The PDK used here is IHP SG13G2 with a modified .lib file: the timing, capacitance and power values were changed, while the .lef, .gds and wire RC files are unchanged. All results below are for the modified .lib, and differ from what the original PDK gives.

`src/rtl/pwm_duty_slew_if.sv`:
```
// Target-duty handshake bundle between a duty requester and the slew limiter.
interface pwm_duty_slew_if #(
  parameter int WIDTH = 8
) ();
  logic [WIDTH-1:0] target;
  logic             target_valid;
  logic             target_ready;

  modport master (
    output target,
    output target_valid,
    input  target_ready
  );

  modport slave (
    input  target,
    input  target_valid,
    output target_ready
  );
endinterface

```
`src/rtl/pwm_duty_slew.sv`:
```
// Duty-cycle slew limiter: walks the applied PWM duty toward a requested target
// in steps of at most STEP, only on every DIV-th PWM period boundary.
module pwm_duty_slew #(
  parameter int WIDTH = 8,
  parameter int STEP  = 4,
  parameter int DIV   = 2
) (
  input  logic              clk,
  input  logic              rst_n,
  input  logic              ena,
  input  logic              period_end,
  pwm_duty_slew_if.slave    tgt_if,
  output logic [WIDTH-1:0]  duty,
  output logic              busy,
  output logic              done
);

  localparam int CNT_W = (DIV > 1) ? $clog2(DIV) : 1;
  localparam logic [CNT_W-1:0]        DIV_LAST = CNT_W'(DIV - 1);
  localparam logic signed [WIDTH+1:0] MAX_S    = (WIDTH+2)'((1 << WIDTH) - 1);
  localparam logic signed [WIDTH+1:0] STEP_S   = (WIDTH+2)'(STEP);
  localparam logic signed [WIDTH:0]   STEP_N   = (WIDTH+1)'(STEP);

  typedef enum logic {IDLE = 1'b0, RAMP = 1'b1} state_t;

  state_t             state_q, state_d;
  logic [WIDTH-1:0]   duty_q, duty_d;
  logic [WIDTH-1:0]   tgt_q, tgt_d;
  logic [CNT_W-1:0]   div_cnt_q, div_cnt_d;
  logic               done_q, done_d;

  logic               accept;
  logic               qual;
  logic               upd;
  logic [WIDTH-1:0]   step_duty;

  function automatic logic [WIDTH-1:0] sat_duty(input logic signed [WIDTH+1:0] v);
    if (v < 0)
      return '0;
    else if (v > MAX_S)
      return {WIDTH{1'b1}};
    else
      return v[WIDTH-1:0];
  endfunction

  // Difference is taken one bit wider than the duty so large moves never wrap.
  function automatic logic [WIDTH-1:0] step_toward(input logic [WIDTH-1:0] cur,
                                                   input logic [WIDTH-1:0] tgt);
    logic signed [WIDTH:0] diff;
    logic signed [WIDTH:0] mag;
    diff = $signed({1'b0, tgt}) - $signed({1'b0, cur});
    mag  = (diff < 0) ? -diff : diff;
    if (mag <= STEP_N)
      return tgt;
    else if (diff > 0)
      return sat_duty($signed({2'b00, cur}) + STEP_S);
    else
      return sat_duty($signed({2'b00, cur}) - STEP_S);
  endfunction

  assign accept    = tgt_if.target_valid & tgt_if.target_ready;
  assign qual      = ena & period_end & (state_q == RAMP);
  assign upd       = qual & (div_cnt_q == DIV_LAST);
  assign step_duty = step_toward(duty_q, tgt_q);

  always_ff @(posedge clk or negedge rst_n) begin
    if (!rst_n) begin
      state_q   <= IDLE;
      duty_q    <= '0;
      tgt_q     <= '0;
      div_cnt_q <= '0;
      done_q    <= 1'b0;
    end else begin
      state_q   <= state_d;
      duty_q    <= duty_d;
      tgt_q     <= tgt_d;
      div_cnt_q <= div_cnt_d;
      done_q    <= done_d;
    end
  end

  always_comb begin
    state_d = state_q;
    case (state_q)
      IDLE:    if (accept) state_d = RAMP;
      RAMP:    if (upd && (step_duty == tgt_q)) state_d = IDLE;
      default: state_d = IDLE;
    endcase
  end

  // Period-boundary divider and duty step; ena gating lives in accept/qual.
  always_comb begin
    duty_d    = duty_q;
    tgt_d     = tgt_q;
    div_cnt_d = div_cnt_q;
    done_d    = 1'b0;
    if (accept) begin
      tgt_d     = tgt_if.target;
      div_cnt_d = '0;
    end else if (qual) begin
      if (upd) begin
        div_cnt_d = '0;
        duty_d    = step_duty;
        done_d    = (step_duty == tgt_q);
      end else begin
        div_cnt_d = div_cnt_q + 1'b1;
      end
    end
  end

  always_comb begin
    tgt_if.target_ready = ena & (state_q == IDLE);
    busy                = (state_q == RAMP);
    done                = done_q;
    duty                = duty_q;
  end

endmodule

```
`src/flat_wrapper.sv`:
```
// flat-port wrapper written by rule: the top's interface ports become plain ports
module pwm_duty_slew_flat 
#(
  parameter int WIDTH = 8,
  parameter int STEP  = 4,
  parameter int DIV   = 2
)
  (clk, rst_n, ena, period_end, duty, busy, done, tgt_if_target, tgt_if_target_valid, tgt_if_target_ready);
  pwm_duty_slew_if #(.WIDTH(WIDTH)) tgt_if_i ();
  input  logic clk;
  input  logic rst_n;
  input  logic ena;
  input  logic period_end;
  output logic [WIDTH-1:0] duty;
  output logic busy;
  output logic done;
  input wire logic [$bits(tgt_if_i.target)-1:0] tgt_if_target;
  input wire logic [$bits(tgt_if_i.target_valid)-1:0] tgt_if_target_valid;
  output wire logic [$bits(tgt_if_i.target_ready)-1:0] tgt_if_target_ready;
  assign tgt_if_i.target = tgt_if_target;
  assign tgt_if_i.target_valid = tgt_if_target_valid;
  assign tgt_if_target_ready = tgt_if_i.target_ready;
  pwm_duty_slew #(.WIDTH(WIDTH), .STEP(STEP), .DIV(DIV)) u_core (.clk(clk), .rst_n(rst_n), .ena(ena), .period_end(period_end), .tgt_if(tgt_if_i), .duty(duty), .busy(busy), .done(done));
endmodule
```
`config.mk`:
```
export PLATFORM = ihp-sg13g2
export DESIGN_NAME = pwm_duty_slew_flat
export DESIGN_NICKNAME = d
export VERILOG_FILES = /design/src/rtl/pwm_duty_slew_if.sv /design/src/rtl/pwm_duty_slew.sv /design/src/flat_wrapper.sv
export SDC_FILE = /design/constraint.sdc
export NUM_CORES = 1
export LEC_CHECK = 0
export BUFFER_PORTS_ARGS = -buffer_cell sg13g2_buf_2
export CAP_MARGIN = 40
export CORE_MARGIN = 25
export CORE_UTILIZATION = 25
export CTS_CLUSTER_DIAMETER = 50
export DETAILED_ROUTE_END_ITERATION = 16
export LIB_FILES = /design/modified/sg13g2_stdcell_typ_1p20V_25C.lib
export PLACE_DENSITY = 0.39
export SYNTH_ARGS = -nofsm -noshare
export SYNTH_HDL_FRONTEND = slang
export SYNTH_SLANG_ARGS = --single-unit
```
`constraint.sdc`:
```
create_clock -name clk -period 1.6 [get_ports clk]
set_clock_uncertainty 0.05 [all_clocks]
set_input_delay 0.08 -clock clk [delete_from_list [all_inputs] [get_ports clk]]
set_output_delay 0.08 -clock clk [all_outputs]
set_load 0.02 [all_outputs]
```
`ihp-sg13g2_excerpts/config.mk`:
```
# Excerpt of ihp-sg13g2/config.mk
# The design's config.mk overrides what is set with ?=.
export DONT_USE_CELLS += \
sg13g2_lgcp_1 \
sg13g2_sighold \
sg13g2_slgcp_1 \
sg13g2_dfrbp_2
export IO_PLACER_V ?= Metal2
export IO_PLACER_H ?= Metal3
export MIN_ROUTING_LAYER    ?= Metal2
export MAX_ROUTING_LAYER    ?= Metal5
```
`ihp-sg13g2_excerpts/tech.lef`:
```
# Excerpt of ihp-sg13g2/lef/sg13g2_tech.lef
LAYER Metal2
  TYPE ROUTING ;
  DIRECTION VERTICAL ;
  PITCH 0.48 ;
  WIDTH 0.20 ;
END Metal2
LAYER Metal3
  TYPE ROUTING ;
  DIRECTION HORIZONTAL ;
  PITCH 0.42 ;
  WIDTH 0.20 ;
END Metal3
LAYER Metal4
  TYPE ROUTING ;
  DIRECTION VERTICAL ;
  PITCH 0.48 ;
  WIDTH 0.20 ;
END Metal4
LAYER Metal5
  TYPE ROUTING ;
  DIRECTION HORIZONTAL ;
  PITCH 0.42 ;
  WIDTH 0.20 ;
END Metal5
# Excerpt of ihp-sg13g2/lef/sg13g2_stdcell.lef
SITE CoreSite
  CLASS CORE ;
  SIZE 0.48 BY 3.78 ;
END CoreSite
```
`ihp-sg13g2_excerpts/setRC.tcl`:
```
# Excerpt of ihp-sg13g2/setRC.tcl
# kohm/um and pF/um, for estimates until the routed wires are extracted.
set_layer_rc -layer Metal2 -resistance 2.53519E-03 -capacitance 1.69121E-04
set_layer_rc -layer Metal3 -resistance 1.54329E-03 -capacitance 1.82832E-04
set_layer_rc -layer Metal4 -resistance 6.31424E-04 -capacitance 1.66454E-04
set_layer_rc -layer Metal5 -resistance 6.84051E-04 -capacitance 8.57431E-05
set_wire_rc -signal -resistance 2.07259E-03 -capacitance 1.73072E-04
set_wire_rc -clock -resistance 2.48603E-03 -capacitance 1.44812E-04
```
`ihp-sg13g2_excerpts/modified/cells.lib`:
```
/* modified .lib (not the original values) */
/* Excerpt of the modified library that the flow read. Cells: for some kinds of gate, the type with
   the most total area after synthesis (run 1). Some cells of the worst setup path after layout (run
   1) are included. Delay tables are given for some arcs of that path, cut to the rows and columns
   near its slews and loads. Where several tables fit an arc's edges, the slowest sets its delay;
   tables that set no delay on this path are left out. The other tables are samples, cut to their
   first index points. Other cells, attributes and tables are omitted. */
/* /design/modified/sg13g2_stdcell_typ_1p20V_25C.lib (modified) */
library (sg13g2_stdcell_typ_1p20V_25C) {
  delay_model : table_lookup;
  capacitive_load_unit (1,pf);
  leakage_power_unit : "1pW";
  time_unit : "1ns";
  voltage_unit : "1V";
  nom_voltage : 1.2;
  power_lut_template (POWER_7x7ds1) {
    variable_1 : input_transition_time;
    variable_2 : total_output_net_capacitance;
  }
  lu_table_template (TIMING_DELAY_7x7ds1) {
    variable_1 : input_net_transition;
    variable_2 : total_output_net_capacitance;
  }
  power_lut_template (passive_POWER_7x1ds1) {
    variable_1 : input_transition_time;
  }
  cell (sg13g2_a221oi_1) {
    area : 14.5152;
    pin (Y) {
      direction : "output";
      function : "!((A1*A2)+(B1*B2)+C1)";
      timing () {
        related_pin : "B1";
        timing_sense : negative_unate;
        timing_type : combinational;
        when : "(A1 * !A2 * B2 * !C1)";
        cell_rise (TIMING_DELAY_7x7ds1) {
          index_1 ("0.0186, 0.0966, 0.174, 0.3294");
          index_2 ("0.001, 0.0234, 0.039");
          values ( \
            "0.0782572, 0.24291, 0.355705", \
            "0.100126, 0.267279, 0.380564", \
            "0.116101, 0.288572, 0.402141", \
            "0.139349, 0.32987, 0.445768" \
          );
        }
      }
    }
    pin (A1) {
      direction : "input";
      capacitance : 0.00228424;
    }
    pin (A2) {
      direction : "input";
      capacitance : 0.0023119;
    }
    pin (B1) {
      direction : "input";
      capacitance : 0.00225189;
    }
    pin (B2) {
      direction : "input";
      capacitance : 0.00232585;
    }
    pin (C1) {
      direction : "input";
      capacitance : 0.00219904;
    }
  }
  cell (sg13g2_a22oi_1) {
    area : 10.8486;
    cell_leakage_power : 177.747;
    pin (Y) {
      direction : "output";
      function : "!((A1*A2)+(B1*B2))";
    }
    pin (A1) {
      direction : "input";
      capacitance : 0.00238978;
    }
    pin (A2) {
      direction : "input";
      capacitance : 0.00238368;
    }
    pin (B1) {
      direction : "input";
      capacitance : 0.00233916;
    }
    pin (B2) {
      direction : "input";
      capacitance : 0.00232185;
    }
  }
  cell (sg13g2_and2_1) {
    area : 9.072;
    cell_leakage_power : 198.158;
    pin (X) {
      direction : "output";
      function : "(A*B)";
      timing () {
        related_pin : "A";
        timing_sense : positive_unate;
        timing_type : combinational;
        cell_rise (TIMING_DELAY_7x7ds1) {
          index_1 ("0.0186, 0.0966");
          index_2 ("0.001, 0.0234, 0.039");
          values ( \
            "0.0358006, 0.0729443, 0.0965439", \
            "0.0531831, 0.0908523, 0.114411" \
          );
        }
      }
    }
    pin (A) {
      direction : "input";
      capacitance : 0.00266969;
    }
    pin (B) {
      direction : "input";
      capacitance : 0.00266293;
    }
  }
  cell (sg13g2_buf_1) {
    area : 7.2576;
    cell_leakage_power : 210.705;
    pin (X) {
      direction : "output";
      function : "A";
      timing () {
        related_pin : "A";
        timing_sense : positive_unate;
        timing_type : combinational;
        cell_rise (TIMING_DELAY_7x7ds1) {
          index_1 ("0.0966, 0.174");
          index_2 ("0.001, 0.0234, 0.039");
          values ( \
            "0.0663794, 0.119382, 0.1543", \
            "0.0830304, 0.136623, 0.171474" \
          );
        }
      }
    }
    pin (A) {
      direction : "input";
      capacitance : 0.00226339;
    }
  }
  cell (sg13g2_dfrbpq_1) {
    area : 48.9888;
    cell_leakage_power : 607.514;
    pin (Q) {
      direction : "output";
      function : "IQ";
      timing () {
        related_pin : "CLK";
        timing_sense : non_unate;
        timing_type : rising_edge;
        cell_rise (TIMING_DELAY_7x7ds1) {
          index_1 ("0.0186, 0.0966");
          index_2 ("0.001, 0.0234, 0.039");
          values ( \
            "0.146933, 0.208263, 0.24898", \
            "0.18225, 0.24412, 0.284946" \
          );
        }
      }
    }
    pin (CLK) {
      direction : "input";
      capacitance : 0.00232653;
      internal_power () {
        rise_power (passive_POWER_7x1ds1) {
          index_1 ("0.0186, 0.0966");
          values ( \
            "0.0106049, 0.0102341" \
          );
        }
      }
    }
    pin (D) {
      direction : "input";
      capacitance : 0.00119248;
    }
    pin (RESET_B) {
      direction : "input";
      capacitance : 0.00427279;
    }
    ff (IQ,IQN) {
      clear : "RESET_B'";
      clocked_on : "CLK";
      next_state : "D";
    }
  }
  cell (sg13g2_inv_1) {
    area : 5.4432;
    cell_leakage_power : 86.3144;
    pin (Y) {
      direction : "output";
      function : "!(A)";
      timing () {
        related_pin : "A";
        timing_sense : negative_unate;
        timing_type : combinational;
        cell_fall (TIMING_DELAY_7x7ds1) {
          index_1 ("0.0186, 0.0966, 0.174, 0.3294");
          index_2 ("0.001, 0.0234, 0.039, 0.0648");
          values ( \
            "0.0149129, 0.0541111, 0.079956, 0.122645", \
            "0.0297632, 0.0883875, 0.116612, 0.160245", \
            "0.0378051, 0.113921, 0.147129, 0.194893", \
            "0.0479761, 0.15213, 0.194969, 0.252937" \
          );
        }
      }
    }
    pin (A) {
      direction : "input";
      capacitance : 0.00289612;
    }
  }
  cell (sg13g2_mux2_1) {
    area : 18.144;
    cell_leakage_power : 270.973;
    pin (X) {
      direction : "output";
      function : "(!S*A0)+(S*A1)";
      timing () {
        related_pin : "S";
        timing_sense : positive_unate;
        timing_type : combinational;
        when : "(!A0 * A1)";
        cell_rise (TIMING_DELAY_7x7ds1) {
          index_1 ("0.0966, 0.174, 0.3294");
          index_2 ("0.001, 0.0234");
          values ( \
            "0.0782557, 0.126466", \
            "0.0943333, 0.143307", \
            "0.118207, 0.168853" \
          );
        }
      }
      internal_power () {
        related_pin : "S";
        rise_power (POWER_7x7ds1) {
          index_1 ("0.0186, 0.0966, 0.174");
          index_2 ("0.001, 0.0234, 0.039");
          values ( \
            "0.0102568, 0.0106868, 0.0107179", \
            "0.0101535, 0.0105618, 0.0106278", \
            "0.0101183, 0.0104465, 0.0105162" \
          );
        }
      }
    }
    pin (A0) {
      direction : "input";
      capacitance : 0.00258591;
    }
    pin (A1) {
      direction : "input";
      capacitance : 0.00268269;
    }
    pin (S) {
      direction : "input";
      capacitance : 0.00469679;
    }
  }
  cell (sg13g2_nand2b_1) {
    area : 9.072;
    cell_leakage_power : 156.914;
    pin (Y) {
      direction : "output";
      function : "!(!A_N*B)";
    }
    pin (A_N) {
      direction : "input";
      capacitance : 0.00165921;
    }
    pin (B) {
      direction : "input";
      capacitance : 0.00223877;
    }
  }
  cell (sg13g2_nand3b_1) {
    area : 12.7008;
    pin (Y) {
      direction : "output";
      function : "!(!A_N*B*C)";
      timing () {
        related_pin : "C";
        timing_sense : negative_unate;
        timing_type : combinational;
        cell_fall (TIMING_DELAY_7x7ds1) {
          index_1 ("0.0186, 0.0966");
          index_2 ("0.001, 0.0234");
          values ( \
            "0.0403572, 0.131528", \
            "0.0570985, 0.152057" \
          );
        }
      }
    }
    pin (A_N) {
      direction : "input";
      capacitance : 0.00164469;
    }
    pin (B) {
      direction : "input";
      capacitance : 0.00220009;
    }
    pin (C) {
      direction : "input";
      capacitance : 0.00221248;
    }
  }
  cell (sg13g2_nor2_1) {
    area : 7.2576;
    cell_leakage_power : 110.288;
    pin (Y) {
      direction : "output";
      function : "!(A+B)";
    }
    pin (A) {
      direction : "input";
      capacitance : 0.00273661;
    }
    pin (B) {
      direction : "input";
      capacitance : 0.00262715;
    }
  }
  cell (sg13g2_nor2_2) {
    area : 10.8864;
    pin (Y) {
      direction : "output";
      function : "!(A+B)";
      timing () {
        related_pin : "B";
        timing_sense : negative_unate;
        timing_type : combinational;
        cell_fall (TIMING_DELAY_7x7ds1) {
          index_1 ("0.0966, 0.174");
          index_2 ("0.0234, 0.039");
          values ( \
            "0.0565824, 0.071136", \
            "0.0733616, 0.0919776" \
          );
        }
      }
    }
    pin (A) {
      direction : "input";
      capacitance : 0.00522299;
    }
    pin (B) {
      direction : "input";
      capacitance : 0.00504389;
    }
  }
  cell (sg13g2_o21ai_1) {
    area : 9.072;
    cell_leakage_power : 132.972;
    pin (Y) {
      direction : "output";
      function : "!((A1+A2)*B1)";
      timing () {
        related_pin : "A2";
        timing_sense : negative_unate;
        timing_type : combinational;
        cell_rise (TIMING_DELAY_7x7ds1) {
          index_1 ("0.0186, 0.0966");
          index_2 ("0.001, 0.0234");
          values ( \
            "0.0292419, 0.108182", \
            "0.0439487, 0.125996" \
          );
        }
      }
      internal_power () {
        related_pin : "B1";
        rise_power (POWER_7x7ds1) {
          index_1 ("0.0186, 0.0966");
          index_2 ("0.001, 0.0234");
          values ( \
            "0.00148448, 0.00193465", \
            "0.00135005, 0.00172776" \
          );
        }
      }
    }
    pin (A1) {
      direction : "input";
      capacitance : 0.00333783;
    }
    pin (A2) {
      direction : "input";
      capacitance : 0.00330719;
    }
    pin (B1) {
      direction : "input";
      capacitance : 0.00317753;
    }
  }
  cell (sg13g2_or3_1) {
    area : 12.7008;
    cell_leakage_power : 129.238;
    pin (X) {
      direction : "output";
      function : "(A+B+C)";
      timing () {
        related_pin : "A";
        timing_sense : positive_unate;
        timing_type : combinational;
        cell_fall (TIMING_DELAY_7x7ds1) {
          index_1 ("0.0186, 0.0966");
          index_2 ("0.001, 0.0234");
          values ( \
            "0.0904162, 0.141378", \
            "0.108782, 0.159849" \
          );
        }
      }
    }
    pin (A) {
      direction : "input";
      capacitance : 0.00197161;
    }
    pin (B) {
      direction : "input";
      capacitance : 0.001921;
    }
    pin (C) {
      direction : "input";
      capacitance : 0.00182634;
    }
  }
  cell (sg13g2_xnor2_1) {
    area : 14.5152;
    cell_leakage_power : 253.197;
    pin (Y) {
      direction : "output";
      function : "!(A^B)";
      timing () {
        related_pin : "A";
        timing_sense : non_unate;
        timing_type : combinational;
        cell_rise (TIMING_DELAY_7x7ds1) {
          index_1 ("0.0186, 0.0966, 0.174");
          index_2 ("0.001, 0.0234, 0.039");
          values ( \
            "0.0473246, 0.162181, 0.240422", \
            "0.0712859, 0.190167, 0.268725", \
            "0.0861711, 0.214339, 0.293575" \
          );
        }
      }
    }
    pin (A) {
      direction : "input";
      capacitance : 0.00539692;
    }
    pin (B) {
      direction : "input";
      capacitance : 0.00488478;
    }
  }
}
```
The following results are with the modified .lib, not the original.
# Use of the excerpt's cells after synthesis (run 1)
synth_cell_usage:
  columns: ["cell_type", "count", "area_um2"]
  rows:
  - ["dfrbpq_1", 19, 930.8]
  - ["o21ai_1", 28, 254.0]
  - ["mux2_1", 11, 199.6]
  - ["a22oi_1", 15, 162.7]
  - ["nor2_1", 22, 159.7]
  - ["nand2b_1", 14, 127.0]
  - ["a221oi_1", 7, 101.6]
  - ["and2_1", 9, 81.6]
  - ["or3_1", 6, 76.2]
  - ["xnor2_1", 5, 72.6]
  - ["inv_1", 11, 59.9]
  - ["buf_1", 8, 58.1]
  - ["nand3b_1", 3, 38.1]
  - ["nor2_2", 1, 10.9]
  - ["other types (20)", 87, 870.9]
  - ["total", 246, 3203.7]

# Cell delays on the worst setup path of the routed design (run 1)
# Loads are pin plus wire capacitance. Wire resistance can move a delay away from a plain table lookup.
layout_path_start:
  path_type: "reg2reg"
  launch_clk_at_ns: 0.1435
layout_path_arcs:
  columns: ["cell_type", "arc", "edges", "input_wire_delay_ns", "input_transition_ns", "output_load_pF", "cell_delay_ns"]
  rows:
  - ["dfrbpq_1", "CLK -> Q", "rise -> rise", 0.0000, 0.0298, 0.0326, 0.2369]
  - ["inv_1", "A -> Y", "rise -> fall", 0.0004, 0.1293, 0.0294, 0.1106]
  - ["or3_1", "A -> X", "fall -> fall", 0.0002, 0.0840, 0.0031, 0.1105]
  - ["a21oi_1", "A1 -> Y", "fall -> rise", 0.0000, 0.0233, 0.0113, 0.0896]
  - ["nand4_1", "A -> Y", "rise -> fall", 0.0002, 0.0962, 0.0100, 0.1060]
  - ["a221oi_1", "B1 -> Y", "fall -> rise", 0.0002, 0.0986, 0.0080, 0.1530]
  - ["buf_1", "A -> X", "rise -> rise", 0.0002, 0.1356, 0.0316, 0.1461]
  - ["nor2_2", "B -> Y", "rise -> fall", 0.0006, 0.1079, 0.0253, 0.0607]
  - ["o21ai_1", "A2 -> Y", "fall -> rise", 0.0004, 0.0425, 0.0171, 0.0910]
  - ["mux2_1", "S -> X", "rise -> rise", 0.0001, 0.0987, 0.0044, 0.0859]
  - ["nand3b_1", "C -> Y", "rise -> fall", 0.0000, 0.0248, 0.0049, 0.0577]
  - ["o21ai_1", "A2 -> Y", "fall -> rise", 0.0000, 0.0464, 0.0020, 0.0381]
layout_path_end:
  arrival_time_ns: 1.4320
  required_ns: 1.5858
  path_slack_ns: 0.1538

The following results are with the modified .lib, not the original.
==> results.md, run 1 <==
* Status: finished, final reports clean
* Final worst path period need at 1446 ps
* Slew Limit Fails at 0
* Vias at 1907
* Core Area at 12310 um2
* Synth cell count leaders: o21ai_1 (28), nor2_1 (22), dfrbpq_1 (19)
* Leading area contributor after synthesis: dfrbpq_1
* Syn avg cell area at 13.03 um2
* Setup TNS at 0 ps
* CTS buffer count at 5
* Fill count at 865
* Cell Pwr Density at 905.2 nW/um2
* IO Pins at 24
* #FFs+latches synth at 19
* Post-Syn Instances at 246
* Initial Util at 26.02%
* Chip height at 163.2 um
* Crit path cell chain: inv_1 -> or3_1 -> a21oi_1 -> nand4_1 -> a221oi_1 -> buf_1 -> nor2_2 -> o21ai_1 -> mux2_1 -> nand3b_1 -> o21ai_1
* Area growth from synthesis to layout at 12.00%
* Die width at 163.2 um
* Worst Setup Start Kind: flop
* Synthesized area at 3204 um2
* Pin count of the biggest net entering global routing at 9
* Area share of the largest cell type after synthesis at 29.05%
* Total die area at 26640 um2
* Post-CTS Setup Inserts at 0
* Worst Path Max Fanout at 6
* Hold-fix buffers at CTS at 0
* GR Overflow Total at 0
* Vias in the first global route at 1951
* Detailed-route wire length at 8093 um
* RSZ-0062 raised after global routing: no
* CTS tree: built
* Detailed placement HPWL at 6647 um
* CTS Buffer Depth at 2
* IO buf count at 23
* Max-fanout violation count at 0
* F_max at 691.5 MHz
* Detailed-route wire length per cell at 28.30 um
* Period utilization at 90.39%
* RD Place Congestion at 0.5030
* PostCTS Resize Cnt at 0
* Crit path buffers/inverters at 2
* Clock sinks at 19
* Top FF cell, synth: dfrbpq_1
* Final hold vios at 0
* CP most frequent cell: o21ai_1
* Required @ worst endpoint at 1590 ps
* First-pass DRT Iterations at 4
* Lkg Pwr at 0.8096 uW
* Register area share after synthesis at 29.05%
* Tot GR Track Use at 4.249%
* Max VDD drop at 4.490 mV
* Cell family with most CP delay: compound AO/OA/AOI/OAI gates
* Max Cap Viol at 0
* Synth Net Count at 259
* First-pass GRT wire length at 12850 um
* CTS clk-pin slew, worst paths at 30 ps
* Worst-Margin Slew at 235.9 ps
* Tap Count at 0
* Starting DRT DRC Count at 107
* Placement row count at 29
* Crit path capture type: flop
* Area contributors post-synth: dfrbpq_1 (29%), o21ai_1 (7.9%), mux2_1 (6.2%), a22oi_1 (5.1%), nor2_1 (5.0%)
* H-Tree Level Count at 2
* Top-count cell post-synth: o21ai_1
* Max incr delay on CP at 240 ps
* Min-Delay Path Class: input port to flop
* Inserted Diodes at 0
* Routed Antenna Nets at 0
* Synth warn at 1
* Synth unique cells at 34
* Ratio of cells with drive above 1 in the final layout at 13.29%
* Setup violators final at 0
* CP Class: flop to flop
* Final Non-Filler Cells at 286
* Residual DRC count at 0
* Dpl cells at 277
* Clock Latency Late Sink at 150 ps
* WP data arrival at 1430 ps
* Fin nets at 300
* Vias/cell at 6.668
* Worst slew margin at 90.59%
* Slowest cell on crit path: dfrbpq_1
* Root Buffer: buf_4
* Antenna violations before repair at 0
[registers in the layout, indices dropped and copies added, names as in the netlist]
name / flops
u_core.duty: 8
u_core.busy: 1
u_core.done: 1
u_core.tgt_q: 8
u_core.div_cnt_q: 1
[power by group]
part           internal [uW]  total, uW  switching [uW]
Clock                    113        213            99.6
Combinational            889       1990            1100
Sequential               877       1040             167
Total                   1880       3250            1370
[layout make-up]
type | instances | area [um2] | share of cell area, %
multi-input cells | 207 | 2146 | 59.81
flip-flops and latches | 19 | 930.8 | 25.94
repair buffers | 43 | 370.1 | 10.31
clock buffers | 6 | 81.65 | 2.275
inverters | 11 | 59.88 | 1.668
[final timing paths]
check / start / to / slack [ps] / cells after the start
max: u_core.duty[5] / u_core.duty[4] / 150 / 11
min: tgt_if_target[0] / u_core.tgt_q[0] / 30 / 2
max reg2reg: u_core.duty[5] / u_core.duty[4] / 150 / 11
min reg2reg: u_core.duty[0] / u_core.duty[0] / 230 / 1
max in group asynchronous: rst_n / u_core.duty[2] / 1220 / 2
min in group asynchronous: rst_n / u_core.duty[7] / 50 / 1
[metal layers]
metal   routed length (um)  vias up  global-route usage (%)
Metal5                   0        -                       0
Metal4                 131        0                 0.06866
Metal3                3780       27                   6.905
Metal2                4182      902                   10.42
Metal1                   -      978                       -
[cell usage in the layout, fill, tap and decap left out, types with 5 or more instances in the layout]
cell type	count
xnor2_1	5
buf_4	5
a22oi_1	15
a21o_1	6
nor2b_1	10
nor2_1	22
nand3_1	5
o21ai_1	28
a21oi_1	12
a221oi_1	7
buf_1	19
inv_1	11
dfrbpq_1	19
nand4_1	5
nand2b_1	14
or3_1	6
nand2_1	16
and2_1	9
buf_2	24
mux2_1	11
nor3_1	6
or2_1	6
[metrics by stage]
step / power, uW / utilization, % / area, um2 / hold WS [ps] / setup WS (ps)
3_3_place_gp: 3057 / 28.18 / 3469 / 176.7 / 119.2
5_1_grt: 3562 / 29.15 / 3589 / 17.09 / 2.930
6_report: 3249 / 29.15 / 3589 / 27.32 / 153.8
2_1_floorplan: 2443 / - / 3204 / 121.2 / 369.9
4_1_cts: 3242 / 28.84 / 3551 / 22.30 / 136.8
3_5_place_dp: 3020 / 28.18 / 3469 / 177.3 / 152.8
[worst register-to-register path, stage delays in order (launching register included)]
cell and delay [ps]:
dfrbpq_1 240, inv_1 110, or3_1 110, a21oi_1 90
nand4_1 110, a221oi_1 150, buf_1 150, nor2_2 60
o21ai_1 90, mux2_1 90, nand3b_1 60, o21ai_1 40
[cells by family (layout without fill, tap and decap cells)]
family	after synthesis	in the layout	synth area share (%)
and+or+nand+nor	118	118	34.09
muxes	12	12	6.853
DFF	19	19	29.05
AOI/OAI and AO/OA	69	69	22.41
xor gates and xnor gates	8	8	3.625
buffers and inverters	20	60	3.964
(Power assumes the default switching activity.)
==> run 2, diff against run 1 <==
--- a/config.mk
+++ b/config.mk
@@ -7,12 +7,14 @@
 export LEC_CHECK = 0
 export BUFFER_PORTS_ARGS = -buffer_cell sg13g2_buf_2
 export CAP_MARGIN = 40
+export CORE_ASPECT_RATIO = 0.7
 export CORE_MARGIN = 25
 export CORE_UTILIZATION = 25
 export CTS_CLUSTER_DIAMETER = 50
 export DETAILED_ROUTE_END_ITERATION = 16
 export LIB_FILES = /design/modified/sg13g2_stdcell_typ_1p20V_25C.lib
 export PLACE_DENSITY = 0.39
+export SLEW_MARGIN = 15
 export SYNTH_ARGS = -nofsm -noshare
 export SYNTH_HDL_FRONTEND = slang
 export SYNTH_SLANG_ARGS = --single-unit
The following results are with the modified .lib, not the original.
==> results.md, run 2 (synthesis gave the netlist of run 1 again) <==
* Status: finished, final reports clean
* Area taken by multi-input logic gates at 2146 um2 (unchanged)
* RSZ-0062 raised after global routing: no
* Final worst setup slack at 190.5 ps (+36.68 ps)
* Crit path cell chain: buf_1 -> inv_1 -> nor2_1 -> or4_1 -> nand4_1 -> a221oi_1 -> buf_2 -> o21ai_1 -> and2_1 -> a221oi_1 -> nand3b_1 -> o21ai_1
* Detailed placement HPWL at 6739 um (+1.4%)
* Slew Limit Fails at 0 (unchanged)
* Worst Setup Start Kind: flop
* Crit path buffers/inverters at 3 (+1)
* Cell Pwr Density at 907.2 nW/um2 (+0.22%)
* Chip height at 144.7 um (-11%)
* Inserted Diodes at 0 (unchanged)
* Slowest cell on crit path: dfrbpq_1
* IO Pins at 24 (unchanged)
* H-Tree Level Count at 2 (unchanged)
* Pre-CTS setup slack at 157.3 ps (+4.497 ps)
* Core Area at 12190 um2 (-0.97%)
* First-pass GRT wire length at 12830 um (-0.17%)
* Tap Count at 0 (unchanged)
* CP Class: flop to flop
* Hold-fix buffers at CTS at 0 (unchanged)
* Fin nets at 302 (+0.67%)
* Clock Latency Late Sink at 140 ps (about the same)
* Vias at 1895 (-0.63%)
* Placement row count at 24 (-17%)
* RD Place Congestion at 0.4956 (-1.5%)
* FF/Latch Area at 930.8 um2 (unchanged)
* Pin count of the biggest net entering global routing at 9 (unchanged)
* Detailed-route wire length per cell at 28.31 um (about the same)
* Total die area at 26820 um2 (+0.68%)
* Area growth from synthesis to layout at 12.00% (unchanged)
* Final hold vios at 0 (unchanged)
* Min-Delay Path Class: input port to flop
* Fill count at 865 (unchanged)
* Clock Power Share at 6.7% (about the same)
* Dpl cells at 282 (+1.8%)
* Required @ worst endpoint at 1590 ps (about the same)
* Starting DRT DRC Count at 55 (-49%)
* Residual DRC count at 0 (unchanged)
* GR Overflow Total at 0 (unchanged)
* Routed Antenna Nets at 0 (unchanged)
* Max-fanout violation count at 0 (unchanged)
* Lkg Pwr at 0.7961 uW (-1.7%)
* First-pass DRT Iterations at 4 (unchanged)
* Die width at 185.3 um (+14%)
* Max incr delay on CP at 200 ps (-40 ps)
* Pwr Total at 3256 uW (+0.22%)
* Clock sinks at 19 (unchanged)
* Sw Pwr at 1387 uW (+1.3%)
* Antenna violations before repair at 0 (unchanged)
* Util after Layout at 29.43% (+0.29 points)
* Final worst path period need at 1409 ps (-36.68 ps)
* Max VDD drop at 14.10 mV (+210%)
* Setup TNS at 0 ps (unchanged)
* CTS buffer count at 5 (unchanged)
* Vias in the first global route at 2023 (+3.7%)
* F_max at 709.5 MHz (+2.6%)
* CTS tree: built
* Setup violators final at 0 (unchanged)
* Detailed-route wire length at 8152 um (+0.73%)
* Commonest cells after routing, fill and taps aside: o21ai_1 (28), buf_2 (25), nor2_1 (22), buf_1 (21), dfrbpq_1 (19)
* Max Cap Viol at 0 (unchanged)
* WP data arrival at 1400 ps (-30 ps)
* Most common cell after layout, fill and taps aside: o21ai_1
* Initial Util at 26.28% (+0.26 points)
* Cell family with most CP delay: compound AO/OA/AOI/OAI gates
* IO buf count at 23 (unchanged)
* Worst slew margin at 89.83% (-0.76 points)
* CTS Buffer Depth at 2 (unchanged)
* Final Non-Filler Cells at 288 (+0.70%)
* Worst Path Max Fanout at 7 (+1)
* Ratio of cells with drive above 1 in the final layout at 13.19% (-0.092 points)
* Int Pwr at 1868 uW (-0.59%)
* Comb pwr share at 61.4% (about the same)
* Root Buffer: buf_4
* CTS clk-pin slew, worst paths at 30 ps (about the same)
* Crit path capture type: flop
* Tot GR Track Use at 4.148% (-0.10 points)
* Worst-Margin Slew at 255.1 ps (+19.16 ps)
* Period utilization at 88.09% (-2.3 points)
* Vias/cell at 6.580 (-1.3%)
* Sw frac at 42.59% (+0.46 points)
* Flop pwr share at 31.9% (-0.3 points)
==> run 2: worst paths after layout <==
check                            startpoint  cells after the start  slack [ps]               to
min reg2reg                     u_core.busy                      2         240      u_core.busy
min                        tgt_if_target[5]                      2          30  u_core.tgt_q[5]
max in group asynchronous             rst_n                      3        1030  u_core.tgt_q[0]
max                          u_core.duty[4]                     12         190   u_core.duty[4]
max reg2reg                  u_core.duty[4]                     12         190   u_core.duty[4]
min in group asynchronous             rst_n                      1          80   u_core.duty[6]
==> run 2: through the flow <==
step | instance area (um2) | hold slack [ps]
floorplan | 3204 | 121.2
global placement | 3505 | 176.2
detailed placement | 3505 | 177.1
CTS | 3587 | 19.79
global route | 3589 | 15.59
finish | 3589 | 25.92
==> run 2: area by class of cell <==
class,instances,share of cell area (%)
flip-flops and latches,19,25.94
repair buffers,45,10.31
multi-input cells,207,59.81
inverters,11,1.668
clock buffers,6,2.275
==> run 2: layer usage <==
| metal | wire, um | part of all wire [%] | GRT usage, % | vias to the layer above |
|---|---|---|---|---|
| Metal1 | - | - | - | 987 |
| Metal2 | 3620 | 44 | 8.318 | 886 |
| Metal3 | 4431 | 54 | 8.220 | 22 |
| Metal4 | 100 | 1.2 | 0 | 0 |
| Metal5 | 0 | 0 | 0 | - |
==> run 2: repair_timing <==
action                                  4_1_cts  5_1_grt
resized for setup                             0        1
endpoints found under the setup margin        0        1
setup buffers                                 0        0
==> run 2: power by group through the flow <==
stage	sequential, uW	clock, uW	combinational (uW)
global placement	1050	0	2040
floorplan	1050	0	1390
CTS	1050	228	2000
finish	1040	219	2000
global route	1080	248	2240
detailed placement	1050	0	1990
